--- config.mk ---
export PLATFORM = asap7
export DESIGN_NAME = alu_share_arbiter
export DESIGN_NICKNAME = d
export VERILOG_FILES = /design/src/rtl/alu_share_arbiter.sv
export SDC_FILE = /design/constraint.sdc
export NUM_CORES = 1
export LEC_CHECK = 0
export BUFFER_PORTS_ARGS = -buffer_cell BUFx2_ASAP7_75t_R
export CAP_MARGIN = 15
export CELL_PAD_IN_SITES_DETAIL_PLACEMENT = 1
export CELL_PAD_IN_SITES_GLOBAL_PLACEMENT = 2
export CORE_ASPECT_RATIO = 0.9
export CORE_MARGIN = 1
export CORE_UTILIZATION = 33
export CORNER = TC
export CTS_CLUSTER_DIAMETER = 40
export DETAILED_ROUTE_END_ITERATION = 16
export PLACE_DENSITY_LB_ADDON = 0.1
export SETUP_SLACK_MARGIN = 2.0
export SLEW_MARGIN = 20
export SYNTH_ARGS = -nofsm -noshare
export SYNTH_HDL_FRONTEND = slang
export SYNTH_SLANG_ARGS = --single-unit
--- constraint.sdc ---
# times in ps, capacitances in fF
create_clock -name clk_i -period 530 [get_ports clk_i]
set_input_delay 53 -clock clk_i [delete_from_list [all_inputs] [get_ports clk_i]]
set_output_delay 53 -clock clk_i [all_outputs]
set_load 1 [all_outputs]
--- src/rtl/alu_share_arbiter.sv ---
// alu_share_arbiter: shares one combinational Alu_RISC between two requesters.
// Round-robin grant, one-cycle ALU execution, per-requester response channel.
//
// state | meaning
// ------+------------------------------------------------------------
// IDLE  | waiting for a request; ready given to the granted requester
// EXEC  | latched op/operands drive the ALU; result captured at the edge
// RESP  | result held for the owner until its rsp_ready handshake
module alu_share_arbiter #(
    parameter int word_size = 8,
    parameter int op_size   = 4,
    parameter int cnt_size  = 16
) (
    input  logic                 clk_i,
    input  logic                 rst_i,

    input  logic                 req0_valid_i,
    output logic                 req0_ready_o,
    input  logic [op_size-1:0]   req0_op_i,
    input  logic [word_size-1:0] req0_a_i,
    input  logic [word_size-1:0] req0_b_i,
    output logic                 rsp0_valid_o,
    input  logic                 rsp0_ready_i,

    input  logic                 req1_valid_i,
    output logic                 req1_ready_o,
    input  logic [op_size-1:0]   req1_op_i,
    input  logic [word_size-1:0] req1_a_i,
    input  logic [word_size-1:0] req1_b_i,
    output logic                 rsp1_valid_o,
    input  logic                 rsp1_ready_i,

    output logic [word_size-1:0] rsp_data_o,
    output logic                 rsp_zero_o,
    output logic                 rsp_err_o,

    output logic [op_size-1:0]   alu_sel_o,
    output logic [word_size-1:0] alu_data_1_o,
    output logic [word_size-1:0] alu_data_2_o,
    input  logic [word_size-1:0] alu_result_i,
    input  logic                 alu_zero_i,

    output logic [cnt_size-1:0]  op_count_o
);

    typedef enum logic [1:0] {
        IDLE = 2'd0,
        EXEC = 2'd1,
        RESP = 2'd2
    } state_t;

    localparam logic [op_size-1:0] OP_NOP = op_size'(0);
    localparam logic [op_size-1:0] OP_ADD = op_size'(1);
    localparam logic [op_size-1:0] OP_SUB = op_size'(2);
    localparam logic [op_size-1:0] OP_AND = op_size'(3);
    localparam logic [op_size-1:0] OP_NOT = op_size'(4);
    localparam logic [op_size-1:0] OP_EQZ = op_size'(9);

    state_t                 state_q;
    logic                   last_grant_q;
    logic                   owner_q;
    logic [op_size-1:0]     alu_sel_q;
    logic [word_size-1:0]   alu_data_1_q;
    logic [word_size-1:0]   alu_data_2_q;
    logic [word_size-1:0]   rsp_data_q;
    logic                   rsp_zero_q;
    logic                   rsp_err_q;
    logic                   rsp0_valid_q;
    logic                   rsp1_valid_q;
    logic [cnt_size-1:0]    op_count_q;

    logic                   gnt0_d;
    logic                   gnt1_d;
    logic                   rsp_hs_d;

    function automatic logic op_legal(input logic [op_size-1:0] op);
        return (op == OP_NOP) || (op == OP_ADD) || (op == OP_SUB) ||
               (op == OP_AND) || (op == OP_NOT) || (op == OP_EQZ);
    endfunction

    // Round-robin grant: on contention the requester not served last wins.
    always_comb begin
        gnt0_d = 1'b0;
        gnt1_d = 1'b0;
        if (state_q == IDLE && !rst_i) begin
            gnt0_d = req0_valid_i && (!req1_valid_i || last_grant_q);
            gnt1_d = req1_valid_i && (!req0_valid_i || !last_grant_q);
        end
        rsp_hs_d = (rsp0_valid_q && rsp0_ready_i) || (rsp1_valid_q && rsp1_ready_i);
    end

    // Sequencer: accept, execute for one cycle, hold the response until taken.
    always_ff @(posedge clk_i) begin
        if (rst_i) begin
            state_q      <= IDLE;
            last_grant_q <= 1'b1;
            owner_q      <= 1'b0;
            alu_sel_q    <= OP_NOP;
            alu_data_1_q <= '0;
            alu_data_2_q <= '0;
            rsp_data_q   <= '0;
            rsp_zero_q   <= 1'b0;
            rsp_err_q    <= 1'b0;
            rsp0_valid_q <= 1'b0;
            rsp1_valid_q <= 1'b0;
            op_count_q   <= '0;
        end else begin
            case (state_q)
                IDLE: begin
                    if (gnt0_d || gnt1_d) begin
                        owner_q      <= gnt1_d;
                        alu_sel_q    <= gnt1_d ? req1_op_i : req0_op_i;
                        alu_data_1_q <= gnt1_d ? req1_a_i  : req0_a_i;
                        alu_data_2_q <= gnt1_d ? req1_b_i  : req0_b_i;
                        state_q      <= EXEC;
                    end
                end
                EXEC: begin
                    rsp_data_q   <= alu_result_i;
                    rsp_zero_q   <= alu_zero_i;
                    rsp_err_q    <= !op_legal(alu_sel_q);
                    // Return the ALU inputs to NOP/0 so its output stays quiet.
                    alu_sel_q    <= OP_NOP;
                    alu_data_1_q <= '0;
                    alu_data_2_q <= '0;
                    rsp0_valid_q <= !owner_q;
                    rsp1_valid_q <= owner_q;
                    state_q      <= RESP;
                end
                RESP: begin
                    if (rsp_hs_d) begin
                        rsp0_valid_q <= 1'b0;
                        rsp1_valid_q <= 1'b0;
                        last_grant_q <= owner_q;
                        if (!(&op_count_q)) begin
                            op_count_q <= op_count_q + cnt_size'(1);
                        end
                        state_q      <= IDLE;
                    end
                end
                default: begin
                    state_q <= IDLE;
                end
            endcase
        end
    end

    assign req0_ready_o = gnt0_d;
    assign req1_ready_o = gnt1_d;
    assign rsp0_valid_o = rsp0_valid_q;
    assign rsp1_valid_o = rsp1_valid_q;
    assign rsp_data_o   = rsp_data_q;
    assign rsp_zero_o   = rsp_zero_q;
    assign rsp_err_o    = rsp_err_q;
    assign alu_sel_o    = alu_sel_q;
    assign alu_data_1_o = alu_data_1_q;
    assign alu_data_2_o = alu_data_2_q;
    assign op_count_o   = op_count_q;

endmodule
==> tab_implementation.tex, run 1 <==
\begin{tabular}{lr}
\hline
Metric & Value \\
\hline
\multicolumn{2}{l}{\textbf{Worst setup path}} \\
\quad Reg-to-reg critical path startpoint & state\_q[0]\$\_SDFFE\_PP0P\_ \\
\quad CP Capture Type & primary output \\
\quad Critical path launch point type & register \\
\quad FF-to-FF End & alu\_data\_2\_o[7]\$\_SDFFE\_PP0P\_ \\
\quad Crit-path max cell delay & about 96 ps \\
\quad Worst-case register-to-register setup slack & $\sim$200 ps \\
\quad Kind of critical path & register to primary output \\
\quad Master of the slowest instance on the critical path & DFFHQNx1\_ASAP7\_75t\_R \\
\quad Arrival time of the worst setup path & about 360 ps \\
\quad Critical path buffers and inverters & 3 \\
\quad Crit. Startpoint & state\_q[0]\$\_SDFFE\_PP0P\_ \\
\quad Chain of cells forming the critical path & AND3x1, BUFx3, NAND2x1, INVx1, BUFx2 \\
\quad Depth of the worst register-to-register path & 5 \\
\quad Crit-path max FO & 23 \\
\quad Required time at the worst-slack endpoint & roughly 480 ps \\
\quad Family of cells with the greatest summed delay on the critical path & simple AND/OR/NAND/NOR gates \\
\multicolumn{2}{l}{\textbf{Detailed routing}} \\
\quad M3 wirelength from detailed routing & around 380 um \\
\quad Wire length per cell after detailed routing & $\sim$1.9 um \\
\quad Final Routed Wirelength & about 890 um \\
\quad DRC Markers & 0 \\
\quad Highest metal layer used by the detailed router & M5 \\
\quad Ratio of routed vias to standard cells & $\sim$6.5 \\
\quad Amount of wire on M4 after detailed routing & 80 um \\
\quad ANT nets after route & 0 \\
\quad Initial detailed-routing violation count & 62 \\
\quad Total via count in the routed design & 2,994 \\
\quad First-pass iteration count of the detailed router & 3 \\
\quad Total routed wire length on the M2 layer & between 300 and 400 um \\
\multicolumn{2}{l}{\textbf{Logic synthesis}} \\
\quad Number of flip-flops and latches in the synthesized netlist & 52 \\
\quad Share of flip-flops with an asynchronous set or reset after synthesis & 0\% \\
\quad Share of the yosys chip area belonging to registers & 41.9\% \\
\quad Area contributors post-synth & DFFHQNx1\_ASAP7\_75t\_R 42\%, AO22x1\_ASAP7\_75t\_R 7.6\%, AND3x1\_ASAP7\_75t\_R 6.8\% \\
\quad Number of warning messages in the yosys log & 1 \\
\quad Synthesized instance count & 292 \\
\quad Cell taking the most area after synthesis & DFFHQNx1\_ASAP7\_75t\_R \\
\quad Fraction of synthesized cell area taken by the top area cell type & around two fifths \\
\quad Top\_reg\_cell synth & DFFHQNx1\_ASAP7\_75t\_R \\
\quad Synthesized area per cell & about 0.12 um2 \\
\quad Netlist Area Pre-Place & around 36 um2 \\
\quad Syn\_nets & 347 \\
\quad Count of distinct cell types in the synthesized netlist & 27 \\
\multicolumn{2}{l}{\textbf{CTS}} \\
\quad Post-CTS Repair Setup Buffers & 0 \\
\quad H-tree depth & 2 \\
\quad Clk slew on worst S/H paths & roughly 30 ps \\
\quad Resize count post-CTS & 0 \\
\quad TritonCTS clock tree & built \\
\quad Library cell used as clock root buffer & BUFx4\_ASAP7\_75t\_R \\
\quad Total CTS buffers & 5 \\
\quad Maximum root-to-sink buffer count & 2 \\
\quad Insertion delay of the later-clocked pin in the worst-skew pair & around 60 ps \\
\quad Clock sink total & 52 \\
\quad Hold buffers post-CTS & 0 \\
\multicolumn{2}{l}{\textbf{GRT}} \\
\quad Leftover overflow at the end of global routing & 0 \\
\quad Number of global-route vias before repair & 3,005 \\
\quad First-pass GRT wire length & 1400 um \\
\quad Pin count of the biggest net entering global routing & 25 \\
\quad Total GRT Usage & 7.04\% \\
\multicolumn{2}{l}{\textbf{Timing}} \\
\quad Final hold vios & 0 \\
\quad Worst hold margin & roughly 22 ps \\
\quad RSZ-0062 raised after global routing & false \\
\quad Setup-failing EPs final & 0 \\
\quad Final Max Slew Viols & 0 \\
\quad Crit share post-route & 78.7\% \\
\quad Skew final & 3.38 ps \\
\quad Sum of negative setup slack & 0 ps \\
\quad Relative slew slack & 48.3\% \\
\quad Min Tclk post-route & approximately 420 ps \\
\quad Transition time at the pin with the least slew margin & 165 ps \\
\quad Maximum achievable frequency & between 2 and 2.5 GHz \\
\multicolumn{2}{l}{\textbf{Die}} \\
\quad Core ar. & around 110 um2 \\
\quad Die outline area & approximately 160 um2 \\
\quad I/O pin total & roughly 110 \\
\quad Overall die width & approximately 13 um \\
\quad Effective utilization at floorplan & 33.8\% \\
\quad Row count & 36 \\
\quad Height of the die & between 10 and 15 um \\
\multicolumn{2}{l}{\textbf{Power and ir drop}} \\
\quad Portion of total power attributed to the clock network & 35.4\% \\
\quad Leakage power & 40.9 nW \\
\quad Logic pwr share & approximately 17\% \\
\quad Power consumption & between 0.2 and 0.3 mW \\
\quad Cell Pwr Density & about 6000 nW/um2 \\
\quad Share of power burned in registers & 47.4\% \\
\quad Switching part of the total & around a quarter \\
\quad Internal power contribution & 0.209 mW \\
\quad Switching power & 0.0667 mW \\
\quad Peak ir drop on the vdd network & approximately 2600 uV \\
\multicolumn{2}{l}{\textbf{Placement}} \\
\quad Port bufs & about 100 \\
\quad Detailed Place HPWL & $\sim$660 um \\
\quad Placed instance count & approximately 450 \\
\quad Gpl congestion & about 0.52 \\
\quad Placed inst area & 44.8 um2 \\
\multicolumn{2}{l}{\textbf{Finish}} \\
\quad Signed area change from the synthesized netlist to the final layout & 27.9\% \\
\quad Fin nets & roughly 440 \\
\quad Non-Filler Cell Area, Final & around 46 um2 \\
\quad Final Non-Filler Cells & 461 \\
\quad Storage element area & around 15 um2 \\
\quad Number of antenna repair diodes & 0 \\
\quad Layout filler cell count & 753 \\
\quad Multi-input combinational cell area & approximately 17 um2 \\
\quad Fraction of layout cells with a size suffix above 1 & between 30\% and 40\% \\
\multicolumn{2}{l}{\textbf{Min path}} \\
\quad Origin of the worst min-delay path & rst\_i \\
\quad Hold-critical path depth & 2 \\
\quad Endpoint, Worst Hold & rsp0\_valid\_o\$\_SDFFE\_PP0P\_ \\
\quad Class of the tightest hold or removal check & input pin to register \\
\multicolumn{2}{l}{\textbf{Run status}} \\
\quad Result of the run & finished, final reports clean \\
\multicolumn{2}{l}{\textbf{Run}} \\
\quad Max capacitance violation total & 0 \\
\hline
\end{tabular}
## worst max-delay path by stage
stage / slack [ps] / depth (start not counted) / to
finish: 113 / 5 / req1_ready_o
CTS: 108 / 5 / req1_ready_o
detailed placement: 146 / 7 / req1_ready_o
global route: 92 / 5 / req1_ready_o
global placement: 148 / 7 / req1_ready_o
floorplan: 259 / 5 / op_count_o[14]$_SDFFE_PP0P_
## state kept, by name, summed over array words and instances, names as in the netlist, 2 cells and up
| register | count |
|---|---|
| alu_data_1_o | 8 |
| alu_data_2_o | 8 |
| alu_sel_o | 4 |
| op_count_o | 16 |
| rsp_data_o | 8 |
| state_q | 2 |
## final cells by class
cell class | count | area share [%]
multi-input combinational | 170 | 37.7
sequential | 52 | 32.7
timing repair buffer | 105 | 16.6
inverter | 54 | 5.19
tap | 72 | 4.53
clock buffer | 8 | 3.24
## cell usage after synthesis, drive strengths merged, types with 2 or more instances
master / n
INV: 54
OR4: 5
AOI211: 3
XNOR2: 3
DFFHQN: 52
OA21: 4
AOI21: 3
OR2: 2
AO22: 21
OAI21: 2
AND2: 9
NOR2: 6
BUF: 16
OR3: 22
AND3: 29
AO21: 26
OA211: 15
NAND2: 10
OR5: 5
## layout by cell type, fill, tap and decap left out, drive strengths merged, types with 9 or more instances in the layout
master  instances
OA211          15
AO21           26
BUF           113
INV            54
AND3           29
AO22           21
DFFHQN         52
OR3            22
AND2            9
NAND2          10
## power by group through the flow
stage               logic [mW]  registers (mW)  clock network (mW)
floorplan               0.0315           0.135                   0
global placement        0.0480           0.136                   0
detailed placement      0.0481           0.136                   0
CTS                     0.0483           0.131              0.0994
global route            0.0505           0.131               0.103
finish                  0.0476           0.131              0.0975
## metal layers
layer,up-vias,track usage [%]
M3,166,12.7
M1,1196,-
M6,0,0
M7,-,0
M4,63,2.91
M2,1569,16.3
M5,0,2.96
## cell families after synthesis
| logic type | synth area share [%] |
|---|---|
| buffers and inverters | 9.86 |
| and+or+nand+nor | 23.0 |
| xor gates and xnor gates | 1.33 |
| DFF | 41.9 |
| AOI/OAI and AO/OA | 24.0 |
## through the flow
step / setup slack [ps] / util, %
2_1_floorplan: 259 / -
3_3_place_gp: 148 / 41.9
3_5_place_dp: 146 / 41.9
4_1_cts: 108 / 43.3
5_1_grt: 92.3 / 43.3
6_report: 113 / 43.3
(Power assumes the default switching activity.)
==> inputs of run 2 (changes only) <==
- CORE_UTILIZATION: 33 -> 30
- clock period: 530 -> 420 ps (I/O delays scaled with it)
==> run 2 against run 1 <==
Against the previous run: clock skew rose by 0.67 ps; design area fell by 1.2%; sequential cell count unchanged; die area grew 8.4%; hold slack lost 11 ps; non-clock buffer count up 1; global-route usage fell by 0.24 points; sequential power grew 26%; register-to-register slack lost 70 ps; first-iteration DRC count shrank 45%; sequential share of layout area up 0.41 points; critical endpoint is now req0_ready_o.
==> tab_implementation.tex, run 2 (synthesis results as in run 1) <==
\begin{tabular}{lr}
\hline
Metric & Value \\
\hline
\multicolumn{2}{l}{\textbf{Detailed routing}} \\
\quad DRC Markers & 0 \\
\quad Total via count in the routed design & just under 3,000 \\
\quad Amount of wire on M4 after detailed routing & roughly 59 um \\
\quad Highest metal layer used by the detailed router & M5 \\
\quad Initial detailed-routing violation count & 34 \\
\quad Final Routed Wirelength & 904 um \\
\quad M3 wirelength from detailed routing & around 380 um \\
\quad ANT nets after route & 0 \\
\quad First-pass iteration count of the detailed router & 3 \\
\quad Ratio of routed vias to standard cells & 6.26 \\
\quad Wire length per cell after detailed routing & 1.94 um \\
\quad Total routed wire length on the M2 layer & $\sim$400 um \\
\multicolumn{2}{l}{\textbf{Worst setup path}} \\
\quad Crit-path max FO & 22 \\
\quad Cell with the most instances on the worst path & AND3x1\_ASAP7\_75t\_R \\
\quad CP Capture Type & primary output \\
\quad Crit-path max cell delay & between 90 and 100 ps \\
\quad Arrival time of the worst setup path & 306 ps \\
\quad Kind of critical path & register to primary output \\
\quad Critical path launch point type & register \\
\quad Required time at the worst-slack endpoint & $\sim$380 ps \\
\quad Critical path buffers and inverters & 2 \\
\quad Worst-case register-to-register setup slack & roughly 130 ps \\
\quad Master of the slowest instance on the critical path & DFFHQNx1\_ASAP7\_75t\_R \\
\quad Reg-to-reg critical path startpoint & op\_count\_o[7]\$\_SDFFE\_PP0P\_ \\
\quad Chain of cells forming the critical path & AND3x1, BUFx3, AND3x1, BUFx2 \\
\quad Family of cells with the greatest summed delay on the critical path & flip-flops \\
\quad FF-to-FF End & op\_count\_o[14]\$\_SDFFE\_PP0P\_ \\
\quad Depth of the worst register-to-register path & 5 \\
\multicolumn{2}{l}{\textbf{Timing}} \\
\quad Min Tclk post-route & 348 ps \\
\quad Final hold vios & 0 \\
\quad RSZ-0062 raised after global routing & false \\
\quad Post-layout worst setup margin & 72.0 ps \\
\quad Setup-failing EPs final & 0 \\
\quad Sum of negative setup slack & 0 ps \\
\quad Final Max Slew Viols & 0 \\
\quad Crit share post-route & a little over 80\% \\
\quad Maximum achievable frequency & 2.87 GHz \\
\quad Worst hold margin & 10.9 ps \\
\quad Relative slew slack & 64.6\% \\
\quad Skew final & roughly 4.1 ps \\
\quad Transition time at the pin with the least slew margin & 113 ps \\
\multicolumn{2}{l}{\textbf{GRT}} \\
\quad Total GRT Usage & under 10\% \\
\quad Pin count of the biggest net entering global routing & 25 \\
\quad First-pass GRT wire length & 1440 um \\
\quad Leftover overflow at the end of global routing & 0 \\
\quad Number of global-route vias before repair & just over 3,000 \\
\multicolumn{2}{l}{\textbf{Power and ir drop}} \\
\quad Peak ir drop on the vdd network & approximately 1600 uV \\
\quad Cell Pwr Density & approximately 6600 nW/um2 \\
\quad Leakage power & $\sim$40 nW \\
\quad Power consumption & between 0.2 and 0.3 mW \\
\multicolumn{2}{l}{\textbf{Finish}} \\
\quad Number of antenna repair diodes & 0 \\
\quad Leading cell type in the layout, fill and taps excluded & BUFx2\_ASAP7\_75t\_R \\
\quad Commonest non-fill, non-tap cells in the layout & 104 x BUFx2\_ASAP7\_75t\_R, 53 x INVx1\_ASAP7\_75t\_R, 52 x DFFHQNx1\_ASAP7\_75t\_R \\
\quad Layout filler cell count & slightly above 800 \\
\quad Signed area change from the synthesized netlist to the final layout & 26.3\% \\
\quad Largest register FFs & 16 \\
\quad Fin nets & $\sim$440 \\
\quad Fin util & just under 40\% \\
\quad Fraction of layout cells with a size suffix above 1 & 38.7\% \\
\multicolumn{2}{l}{\textbf{Min path}} \\
\quad Endpoint, Worst Hold & rsp1\_valid\_o\$\_SDFFE\_PP0P\_ \\
\quad Class of the tightest hold or removal check & input pin to register \\
\quad Origin of the worst min-delay path & rst\_i \\
\quad Hold-critical path depth & 2 \\
\multicolumn{2}{l}{\textbf{CTS}} \\
\quad Hold buffers post-CTS & 0 \\
\quad Insertion delay of the later-clocked pin in the worst-skew pair & between 60 and 70 ps \\
\quad Maximum root-to-sink buffer count & 2 \\
\quad Total CTS buffers & 5 \\
\quad Library cell used as clock root buffer & BUFx4\_ASAP7\_75t\_R \\
\quad Clock sink total & 52 \\
\quad Post-CTS Repair Setup Buffers & 0 \\
\quad H-tree depth & 2 \\
\quad Resize count post-CTS & 0 \\
\quad Clk slew on worst S/H paths & approximately 30 ps \\
\quad TritonCTS clock tree & built \\
\multicolumn{2}{l}{\textbf{Die}} \\
\quad Core ar. & 118 um2 \\
\quad Effective utilization at floorplan & 30.7\% \\
\quad Height of the die & 12.4 um \\
\quad I/O pin total & around 110 \\
\quad Die outline area & $\sim$170 um2 \\
\quad Row count & 38 \\
\quad Overall die width & 13.6 um \\
\multicolumn{2}{l}{\textbf{Run status}} \\
\quad Result of the run & finished, final reports clean \\
\multicolumn{2}{l}{\textbf{Placement}} \\
\quad Detailed Place HPWL & 685 um \\
\quad Worst-case setup slack after placement & $\sim$120 ps \\
\quad Port bufs & $\sim$100 \\
\quad Gpl congestion & around 0.52 \\
\multicolumn{2}{l}{\textbf{Run}} \\
\quad Max capacitance violation total & 0 \\
\hline
\end{tabular}
-- run 2: cell types whose count changed in the layout (fill, tap and decap cells not counted) --
cell,delta
BUFx24_ASAP7_75t_R,-2
BUFx3_ASAP7_75t_R,+1
BUFx4f_ASAP7_75t_R,-1
INVx3_ASAP7_75t_R,+3
-- run 2: cell type report --
type                    count  area [um2]  share of cell area [%]
multi-input cells         170        17.5                    38.2
clock inverters             3       0.219                   0.478
repair buffers            106        7.76                    17.0
inverters                  54        2.41                    5.26
well taps                  76        2.22                    4.84
clock buffers               5       0.510                    1.12
flip-flops and latches     52        15.2                    33.1
-- run 2: worst max path at each step --
stage	startpoint	to	slack, ps	cells past startpoint
3_3_place_gp	rst_i	alu_data_1_o[0]$_SDFFE_PP0P_	119	7
3_5_place_dp	rst_i	alu_data_2_o[2]$_SDFFE_PP0P_	115	7
2_1_floorplan	op_count_o[7]$_SDFFE_PP0P_	op_count_o[14]$_SDFFE_PP0P_	149	5
5_1_grt	state_q[0]$_SDFFE_PP0P_	req0_ready_o	57	4
4_1_cts	state_q[0]$_SDFFE_PP0P_	req0_ready_o	65	4
6_report	state_q[0]$_SDFFE_PP0P_	req0_ready_o	72	4
-- run 2: stage by stage --
step                      instance area (um2)  cells
final                                    45.8    466
after global placement                   45.0    458
after CTS                                45.8    466
after global routing                     45.8    466
after detailed placement                 45.0    458
after floorplan                          36.2    292
-- run 2: routing by layer --
metal / GRT usage [%] / vias to the layer above
M7: 0 / -
M6: 0 / 0
M5: 3.18 / 0
M4: 2.57 / 62
M3: 12.2 / 151
M2: 15.7 / 1506
M1: - / 1198
-- run 2: power breakdown --
part | total [mW] | switching [mW] | internal (mW)
clock network | 0.0749 | 0.0501 | 0.0248
registers | 0.165 | 0.00489 | 0.160
logic | 0.0600 | 0.0294 | 0.0305
total | 0.300 | 0.0844 | 0.215
==> inputs of run 3 (changes only) <==
- ABC_AREA: unset -> 1
- CORE_UTILIZATION: 30 -> 29
- clock period: 420 -> 320 ps (I/O delays scaled with it)
==> run 3 against run 2 <==
Against the previous run: count of clock-buffer cells in the layout increased by 3; sequential cell count unchanged; critical path depth unchanged; critical path type unchanged.
==> tab_implementation.tex, run 3 <==
\begin{tabular}{lr}
\hline
Metric & Value \\
\hline
\multicolumn{2}{l}{\textbf{Placement}} \\
\quad Detailed Place HPWL & between 700 and 800 um \\
\quad Placed instance count & between 500 and 600 \\
\quad Port bufs & around 100 \\
\quad Placed inst area & about 53 um2 \\
\quad Gpl congestion & between 0.5 and 0.6 \\
\multicolumn{2}{l}{\textbf{CTS}} \\
\quad Clock sink total & 52 \\
\quad Maximum root-to-sink buffer count & 2 \\
\quad Resize count post-CTS & 0 \\
\quad H-tree depth & 2 \\
\quad Total CTS buffers & 5 \\
\quad TritonCTS clock tree & built \\
\quad Insertion delay of the later-clocked pin in the worst-skew pair & 61 ps \\
\quad Clk slew on worst S/H paths & between 30 and 40 ps \\
\quad Library cell used as clock root buffer & BUFx4\_ASAP7\_75t\_R \\
\multicolumn{2}{l}{\textbf{Detailed routing}} \\
\quad Final Routed Wirelength & 991 um \\
\quad First-pass iteration count of the detailed router & 3 \\
\quad ANT nets after route & 0 \\
\quad Total via count in the routed design & between 3,000 and 4,000 \\
\quad Initial detailed-routing violation count & 45 \\
\quad DRC Markers & 0 \\
\quad Ratio of routed vias to standard cells & between 5 and 6 \\
\quad Wire length per cell after detailed routing & 1.72 um \\
\multicolumn{2}{l}{\textbf{Finish}} \\
\quad Fraction of layout cells with a size suffix above 1 & approximately 40\% \\
\quad Layout filler cell count & between 900 and 1,000 \\
\quad Leading cell type in the layout, fill and taps excluded & BUFx2\_ASAP7\_75t\_R \\
\quad Fin nets & 547 \\
\quad Signed area change from the synthesized netlist to the final layout & 26.1\% \\
\quad Final Non-Filler Cells & around 580 \\
\quad Largest register FFs & 16 \\
\quad Non-Filler Cell Area, Final & roughly 56 um2 \\
\quad Commonest non-fill, non-tap cells in the layout & 113 x BUFx2\_ASAP7\_75t\_R, 71 x INVx1\_ASAP7\_75t\_R, 52 x DFFHQNx1\_ASAP7\_75t\_R \\
\quad Number of antenna repair diodes & 0 \\
\multicolumn{2}{l}{\textbf{Worst setup path}} \\
\quad Crit-path max cell delay & $\sim$70 ps \\
\quad Required time at the worst-slack endpoint & 288 ps \\
\quad Crit. Startpoint & state\_q[1]\$\_SDFFE\_PP0P\_ \\
\quad Master of the slowest instance on the critical path & DFFHQNx1\_ASAP7\_75t\_R \\
\quad Number of logic stages on the critical path including buffering & 4 \\
\quad Worst-case register-to-register setup slack & just over 50 ps \\
\quad Endpoint of the worst setup timing path & req1\_ready\_o \\
\quad Crit-path max FO & 19 \\
\quad Kind of critical path & register to primary output \\
\quad Critical path launch point type & register \\
\quad FF-to-FF End & op\_count\_o[5]\$\_SDFFE\_PP0P\_ \\
\quad Critical path buffers and inverters & 2 \\
\quad Family of cells with the greatest summed delay on the critical path & simple AND/OR/NAND/NOR gates \\
\quad Reg-to-reg critical path startpoint & op\_count\_o[4]\$\_SDFFE\_PP0P\_ \\
\quad CP Capture Type & primary output \\
\quad Chain of cells forming the critical path & AND3x4, AND2x2, BUFx6f, BUFx2 \\
\quad Arrival time of the worst setup path & roughly 270 ps \\
\quad Depth of the worst register-to-register path & 7 \\
\multicolumn{2}{l}{\textbf{Run}} \\
\quad Max capacitance violation total & 0 \\
\multicolumn{2}{l}{\textbf{Die}} \\
\quad Overall die width & about 15 um \\
\quad Die outline area & approximately 200 um2 \\
\quad Height of the die & between 10 and 15 um \\
\quad I/O pin total & 105 \\
\quad Core ar. & roughly 150 um2 \\
\quad Effective utilization at floorplan & between 20\% and 30\% \\
\quad Row count & 42 \\
\multicolumn{2}{l}{\textbf{Timing}} \\
\quad Transition time at the pin with the least slew margin & 108 ps \\
\quad Min Tclk post-route & about 300 ps \\
\quad Setup-failing EPs final & 0 \\
\quad Final hold vios & 0 \\
\quad Maximum achievable frequency & roughly 3.3 GHz \\
\quad Final Max Slew Viols & 0 \\
\quad Relative slew slack & approximately 66\% \\
\quad Skew final & between 4 and 5 ps \\
\quad Crit share post-route & a little over nine tenths \\
\quad RSZ-0062 raised after global routing & false \\
\quad Sum of negative setup slack & 0 ps \\
\multicolumn{2}{l}{\textbf{Logic synthesis}} \\
\quad Share of the yosys chip area belonging to registers & roughly a third \\
\quad Area contributors post-synth & DFFHQNx1\_ASAP7\_75t\_R 34\%, AOI21x1\_ASAP7\_75t\_R 11\%, OA21x2\_ASAP7\_75t\_R 9.5\% \\
\quad Number of flip-flops and latches in the synthesized netlist & 52 \\
\quad Synthesized instance count & 380 \\
\quad Netlist Area Pre-Place & 44.0 um2 \\
\quad Commonest cells in the netlist & 71 x INVx1\_ASAP7\_75t\_R, 52 x DFFHQNx1\_ASAP7\_75t\_R, 43 x AOI21x1\_ASAP7\_75t\_R, 41 x NOR2x1\_ASAP7\_75t\_R, 41 x OA21x2\_ASAP7\_75t\_R \\
\quad Share of flip-flops with an asynchronous set or reset after synthesis & 0\% \\
\quad Most frequent cell after synthesis & INVx1\_ASAP7\_75t\_R \\
\quad Number of warning messages in the yosys log & 1 \\
\quad Fraction of synthesized cell area taken by the top area cell type & roughly 34\% \\
\quad Count of distinct cell types in the synthesized netlist & 26 \\
\quad Cell taking the most area after synthesis & DFFHQNx1\_ASAP7\_75t\_R \\
\quad Top\_reg\_cell synth & DFFHQNx1\_ASAP7\_75t\_R \\
\quad Synthesized area per cell & approximately 0.12 um2 \\
\quad Syn\_nets & 435 \\
\multicolumn{2}{l}{\textbf{GRT}} \\
\quad Leftover overflow at the end of global routing & 0 \\
\quad Pin count of the biggest net entering global routing & 36 \\
\quad First-pass GRT wire length & 1630 um \\
\quad Total GRT Usage & around 6\% \\
\quad Number of global-route vias before repair & about 3,500 \\
\multicolumn{2}{l}{\textbf{Run status}} \\
\quad Result of the run & finished, final reports clean \\
\multicolumn{2}{l}{\textbf{Power and ir drop}} \\
\quad Peak ir drop on the vdd network & approximately 3400 uV \\
\quad Leakage power & just under 50 nW \\
\quad Cell Pwr Density & 9260 nW/um2 \\
\multicolumn{2}{l}{\textbf{Min path}} \\
\quad Class of the tightest hold or removal check & input pin to register \\
\quad Hold-critical path depth & 3 \\
\hline
\end{tabular}
-- run 3: worst reg2reg max path, stage by stage (launching register included) --
cell and delay, ps:
DFFHQNx1_ASAP7_75t_R 70, NOR2x1_ASAP7_75t_R 24, NAND2x1_ASAP7_75t_R 31, NOR2x2_ASAP7_75t_R 33, NAND2x1_ASAP7_75t_R 21, OAI21x1_ASAP7_75t_R 38, OAI21x1_ASAP7_75t_R 22, AND2x2_ASAP7_75t_R 23
-- run 3: area by class of cell --
type	instances	area, um2	area share (%)
clock buffer	8	1.50	2.70
inverter	77	3.48	6.27
multi-input combinational	232	23.6	42.5
sequential	52	15.2	27.3
tap	84	2.45	4.41
timing repair buffer	124	9.32	16.8
-- run 3: report_power, final --
part / switching (mW) / internal, mW / total, mW
Sequential: 0.00905 / 0.215 / 0.225
Clock: 0.0668 / 0.0961 / 0.163
Combinational: 0.0631 / 0.0638 / 0.127
Total: 0.139 / 0.375 / 0.514
-- run 3: what timing repair did --
item                                   CTS  global route
setup endpoints to repair                0             0
setup buffers                            0             0
endpoints found under the hold margin    9             0
hold buffers                             9             0
-- run 3: logic make-up (layout without fill, tap and decap cells) --
family	Yosys count	after routing	synth area share, %
compound gates	124	124	29.7
simple gates	105	105	22.8
buf+inv	96	209	11.9
flops	52	52	34.4
xor+xnor	3	3	1.09
-- run 3: stage by stage --
stage / hold WS, ps / power, mW / utilization [%] / setup WS, ps
2_1_floorplan: 42.8 / 0.326 / - / 67.5
3_3_place_gp: 59.5 / 0.360 / 36.3 / 54.7
3_5_place_dp: 59.6 / 0.361 / 36.3 / 49.5
4_1_cts: 2.47 / 0.522 / 37.8 / 13.6
5_1_grt: 0.0575 / 0.533 / 37.8 / 2.25
6_report: 5.09 / 0.514 / 37.8 / 17.6
-- run 3: worst min-delay path by stage --
stage | startpoint | to | slack (ps)
after global routing | alu_result_i[6] | rsp_data_o[6]$_SDFFE_PP0P_ | 0.06
after floorplan | alu_result_i[0] | rsp_data_o[0]$_SDFFE_PP0P_ | 43
after CTS | req0_valid_i | state_q[0]$_SDFFE_PP0P_ | 2
after detailed placement | alu_result_i[1] | rsp_data_o[1]$_SDFFE_PP0P_ | 60
final | req0_valid_i | state_q[0]$_SDFFE_PP0P_ | 5
after global placement | alu_result_i[3] | rsp_data_o[3]$_SDFFE_PP0P_ | 60
-- run 3: layer usage --
layer	wire (um)	vias to the layer above	global-route usage, %
M3	384	142	10.0
M7	0	-	0
M1	-	1409	-
M5	57	0	2.88
M2	453	1633	14.3
M4	96	59	3.53
M6	0	0	0
